--- src/rtl/updown_count_decoder.sv ---
// updown_count_decoder: passive monitor that recovers direction, steps, wraps, holds,
// reversals and illegal jumps from a sampled up/down count bus.
// Optional: define UPDOWN_COUNT_DECODER_ERR_CNT_EN to build the saturating err_cnt register.
module updown_count_decoder #(
   parameter int WIDTH = 4,
   parameter int RUN_W = 8
) (
   input  logic             clk,
   input  logic             rst,
   input  logic             en,
   input  logic [WIDTH-1:0] count,
   output logic             dir,
   output logic             dir_valid,
   output logic             step_up,
   output logic             step_down,
   output logic             wrap_up,
   output logic             wrap_down,
   output logic             hold,
   output logic             reversal,
   output logic             err,
   output logic [RUN_W-1:0] run_len,
   output logic [7:0]       err_cnt
);
   typedef enum logic [1:0] {IDLE, PRIMED, UP, DOWN} state_e;
   state_e           state_q;
   logic [WIDTH-1:0] prev_q, delta;
   logic [RUN_W-1:0] run_q, run_inc;
   logic             dir_q, dir_valid_q, step_up_q, step_down_q, wrap_up_q, wrap_down_q;
   logic             hold_q, reversal_q, err_q;
   logic             is_up, is_dn, is_hold, is_err;
   // Classify the step; a 1-bit bus resolves its ambiguous delta from the current direction
   always_comb begin
      delta   = count - prev_q;
      is_up   = (delta == WIDTH'(1)) && ((WIDTH > 1) || state_q == UP || state_q == PRIMED);
      is_dn   = (&delta) && !is_up;
      is_hold = delta == '0;
      is_err  = !(is_up || is_dn || is_hold);
      run_inc = (&run_q) ? run_q : run_q + RUN_W'(1);
   end
   // Decoder FSM with registered direction, run length and one-cycle pulses
   always_ff @(posedge clk or negedge rst) begin
      if (!rst) begin
         state_q     <= IDLE;
         prev_q      <= '0;
         run_q       <= '0;
         dir_q       <= 1'b0;
         dir_valid_q <= 1'b0;
         step_up_q   <= 1'b0;
         step_down_q <= 1'b0;
         wrap_up_q   <= 1'b0;
         wrap_down_q <= 1'b0;
         hold_q      <= 1'b0;
         reversal_q  <= 1'b0;
         err_q       <= 1'b0;
      end else begin
         step_up_q   <= 1'b0;
         step_down_q <= 1'b0;
         wrap_up_q   <= 1'b0;
         wrap_down_q <= 1'b0;
         hold_q      <= 1'b0;
         reversal_q  <= 1'b0;
         err_q       <= 1'b0;
         if (en) begin
            prev_q <= count;
            if (state_q == IDLE) begin
               state_q <= PRIMED;
            end else begin
               step_up_q   <= is_up;
               step_down_q <= is_dn;
               wrap_up_q   <= is_up && (&prev_q);
               wrap_down_q <= is_dn && (prev_q == '0);
               hold_q      <= is_hold;
               err_q       <= is_err;
               if (is_up) begin
                  state_q     <= UP;
                  dir_q       <= 1'b1;
                  dir_valid_q <= 1'b1;
                  reversal_q  <= state_q == DOWN;
                  run_q       <= state_q == UP ? run_inc : RUN_W'(1);
               end else if (is_dn) begin
                  state_q     <= DOWN;
                  dir_q       <= 1'b0;
                  dir_valid_q <= 1'b1;
                  reversal_q  <= state_q == UP;
                  run_q       <= state_q == DOWN ? run_inc : RUN_W'(1);
               end else if (is_err) begin
                  state_q     <= PRIMED;
                  dir_valid_q <= 1'b0;
                  run_q       <= '0;
               end
            end
         end
      end
   end
`ifdef UPDOWN_COUNT_DECODER_ERR_CNT_EN
   logic [7:0] err_cnt_q;
   // Saturating count of illegal jumps, cleared only by reset
   always_ff @(posedge clk or negedge rst) begin
      if (!rst) err_cnt_q <= '0;
      else if (en && state_q != IDLE && is_err && err_cnt_q != 8'hFF) err_cnt_q <= err_cnt_q + 8'd1;
   end
   assign err_cnt = err_cnt_q;
`else
   assign err_cnt = '0;
`endif
   assign dir       = dir_q;
   assign dir_valid = dir_valid_q;
   assign step_up   = step_up_q;
   assign step_down = step_down_q;
   assign wrap_up   = wrap_up_q;
   assign wrap_down = wrap_down_q;
   assign hold      = hold_q;
   assign reversal  = reversal_q;
   assign err       = err_q;
   assign run_len   = run_q;
endmodule

--- config.mk ---
export PLATFORM = asap7
export DESIGN_NAME = updown_count_decoder
export DESIGN_NICKNAME = d
export VERILOG_FILES = /design/src/rtl/updown_count_decoder.sv
export SDC_FILE = /design/constraint.sdc
export NUM_CORES = 1
export LEC_CHECK = 0
export BUFFER_PORTS_ARGS = -buffer_cell BUFx2_ASAP7_75t_R
export CORE_MARGIN = 2
export CORE_UTILIZATION = 61
export CORNER = WC
export CTS_BUF_LIST = BUFx4_ASAP7_75t_R
export DETAILED_ROUTE_END_ITERATION = 12
export PLACE_DENSITY = 0.92
export SLEW_MARGIN = 10
export SYNTH_ARGS = -nofsm -noshare
export SYNTH_HDL_FRONTEND = slang
export SYNTH_SLANG_ARGS = --single-unit
--- constraint.sdc ---
# times in ps, capacitances in fF
create_clock -name clk -period 1080 [get_ports clk]
set_input_delay 108 -clock clk [delete_from_list [all_inputs] [get_ports clk]]
set_output_delay 108 -clock clk [all_outputs]
set_load 2 [all_outputs]
==> key figures <==
Timing
  • F_max: 1637 MHz
  • Worst hold slack: 50.08 ps
  • Final Hold Viols: 0
  • Worst slew margin: 0.5228
  • Max-slew violation count: 0
  • Worst Skew: around 3.7 ps
  • Slew @ Worst Pin: 152.7 ps
  • Total Neg Setup Slack: 0 ps
  • Setup repair after global routing missed its margin: false
  • Final setup viols: 0
  • Period minus WS final: 610.8 ps
  • Fin crit share: 0.5655

Setup path
  • CP Capture Type: flop
  • RR Endpoint: run_len[1]
  • Most numerous cell on the critical path: XNOR2x2
  • CP Launch Type: flop
  • WP depth: 8
  • R2R depth: 8
  • CP Max Fanout: 16
  • Crit-path leading delay family: compound AO/OA/AOI/OAI gates
  • Reg-to-reg slack, setup: 469 ps
  • CP Cell Sequence: OR2x2, FAx1, XNOR2x2, XNOR2x2, AND3x1, AO21x2, AO221x2, OA211x2
  • Reg2reg start: prev_q[0]
  • Critical-path top delay cell: DFFASRHQNx1
  • Crit path kind: reg2reg
  • CP arrival: approximately 660 ps
  • Worst path buffer plus inverter count: 0
  • Max incr delay on CP: 136 ps
  • WP data required: roughly 1100 ps

Final layout
  • Antenna Cells: 0
  • Share of layout cells above drive strength 1: 0.2742
  • Nets@finish: 195
  • Number of fill cells: 159
  • Area Growth Syn to Fin: 17.51%

Synth
  • Yosys cell types: 30
  • Mapped Avg Cell Area: 0.1374 um^2
  • Sequential share of the synthesized area: 0.4436
  • Mapped Cells: 143
  • Post-synthesis cell area: approximately 20 um^2
  • Synthesized flop and latch total: 23
  • Warnings from Yosys: 1

Floorplanning
  • Die area: 93.63 um^2
  • Die H: slightly below 10 um
  • Core area: 30.33 um^2
  • Die W: 9.676 um
  • # IOs: 32
  • Initial Util: 0.6481
  • Num rows: 20

Pwr
  • Comb pwr share: 0.338
  • Int Power: 26.64 uW
  • Sequential power share: 0.430
  • Clock share of power: 0.232
  • Worst VDD drop: 1956 uV
  • Switching Share: 0.3686
  • Cell Pwr Density: around 1800 nW/um^2
  • P_sw: around 16 uW
  • Leak: 0.2222 uW

GRT
  • Total track usage: 0.04853
  • Total congestion overflow: 0
  • Pin count of the biggest net entering global routing: 24
  • First-pass GRT wire length: between 500 and 600 um
  • Vias in the first global route: 1272

Clocking
  • Cts hold-fix bufs: 0
  • CTS tree: built
  • TritonCTS Buffers: 3
  • Post-CTS Setup Inserts: 0
  • Clock Latency Late Sink: 75 ps
  • Max Buffers Root-to-Sink: 2
  • Resize count post-CTS: 0
  • Reg clk slew, reported paths: 36 ps
  • Root Driver: BUFx4
  • H-Tree Depth: 1
  • CTS Sinks: 23

Place
  • Port Buf Inserts: 23
  • RePlAce Congestion: 0.4948
  • DP HPWL: ~290 um

Drt
  • ANT nets after route: 0
  • Via count: roughly 1400
  • Pre-antenna DRT Iters: 2
  • Vias/cell: approximately 6.0
  • Final wirelength: 360 um
  • DRC errors left: 0
  • Iter 0 DRT Violations: 32
  • DR WL/cell: between 1.5 and 2 um

Job
  • Max_cap viols: 0

Worst hold path
  • Min-delay worst type: in2async

Outcome
  • Status: finished clean
-- registers in the layout, indices dropped and copies added (netlist names) --
| register | count |
|---|---|
| step_down | 1 |
| reversal | 1 |
| state_q | 2 |
| run_len | 8 |
| dir_valid | 1 |
| dir | 1 |
| err | 1 |
| wrap_up | 1 |
| hold | 1 |
| prev_q | 4 |
| wrap_down | 1 |
| step_up | 1 |
-- synthesized netlist by cell type, drive strengths merged --
cell type  instances  area, um^2
TIELO              1     0.04374
AO22               1      0.1312
AO221              1      0.1604
AO211              1      0.2333
NOR2               8      0.6998
NAND2              4      0.3499
AOI211             1      0.1750
OA21               4      0.4082
OA211              2      0.2333
AOI21              1      0.1166
FA                 1      0.2041
OAI21              8      0.9331
TIEHI              1     0.04374
BUF               13       1.035
XNOR2              5      0.8019
AND3              10      0.8748
DFFASRHQN         23       8.719
OR4                5      0.5103
INV               22      0.9623
XOR2               2      0.3208
OA222              1      0.1750
AND5               1      0.1166
AND2               5      0.4374
OR2                2      0.1750
AO21              10      0.8894
OR3                9      0.7873
OR5                1      0.1166
-- per-layer routing --
metal	vias to the layer above	global-route usage	routed length (um)
M1	519	-	-
M2	746	0.09956	124
M3	82	0.1039	188
M4	19	0.01332	32
M5	0	0.01799	15
M6	0	0	0
M7	-	0	0
-- worst reg2reg max path: stages, from the launching register on --
cell and delay, ps:
DFFASRHQNx1 136, OR2x2 55, FAx1 34, XNOR2x2 66
XNOR2x2 47, AND3x1 50, AO21x2 79, AO221x2 72
OA211x2 46
-- per-stage QoR --
step / util / instance area, um^2 / worst slack [ps] / cells / total power [uW]
floorplan: - / 20.92 / 517.1 / 172 / 30.44
global placement: 0.7495 / 22.73 / 480.1 / 222 / 32.69
detailed placement: 0.7495 / 22.73 / 471.2 / 222 / 33.03
CTS: 0.7615 / 23.09 / 472.8 / 226 / 42.52
global route: 0.7615 / 23.09 / 457.2 / 226 / 44.09
finish: 0.7615 / 23.09 / 469.2 / 226 / 42.54
-- cells by family (layout without fill, tap and decap cells) --
logic type	count (synthesis)	in the layout	share of synthesized area
xor gates and xnor gates	7	7	0.05712
other	2	31	0.004451
and+or+nand+nor	45	45	0.2070
adders and majority gates	1	1	0.01039
DFF	23	23	0.4436
AOI/OAI and AO/OA	30	30	0.1758
buffers and inverters	35	49	0.1016
-- power groups by stage --
stage                     combinational (uW)  clock, uW  sequential, uW
after floorplan                         12.4          0            18.1
after global placement                  14.1          0            18.5
after detailed placement                14.4          0            18.7
after CTS                               14.4       9.84            18.3
after global routing                    15.2       10.4            18.4
final                                   14.4       9.86            18.3
-- layout by cell type, fill, tap and decap left out, drive strengths merged, types with 2 or more instances in the layout --
cell and instances:
AND2 5, AND3 10, AO21 10, BUF 26, DFFASRHQN 23, INV 23, NAND2 4, NOR2 8
OA21 4, OA211 2, OAI21 8, OR2 2, OR3 9, OR4 5, TIEHI 23, TIELO 8
XNOR2 5, XOR2 2
-- layout make-up --
| type | instances | area (um^2) | area share |
|---|---|---|---|
| Multi-Input combinational cell | 83 | 8.850 | 0.3832 |
| Sequential cell | 23 | 8.719 | 0.3775 |
| Timing Repair Buffer | 23 | 1.677 | 0.07260 |
| Tie cell | 31 | 1.356 | 0.05871 |
| Tap cell | 40 | 1.166 | 0.05051 |
| Inverter | 22 | 0.9623 | 0.04167 |
| Clock buffer | 3 | 0.3062 | 0.01326 |
| Clock inverter | 1 | 0.05832 | 0.002525 |
-- worst max-delay path by stage --
stage                          from          to  slack (ps)
final                     prev_q[0]  run_len[1]         469
after floorplan           prev_q[0]  run_len[1]         517
after detailed placement   count[0]  run_len[1]         471
after global routing      prev_q[0]  run_len[3]         457
after global placement     count[0]  run_len[1]         480
after CTS                 prev_q[0]  run_len[1]         473
(Power assumes the default switching activity.)
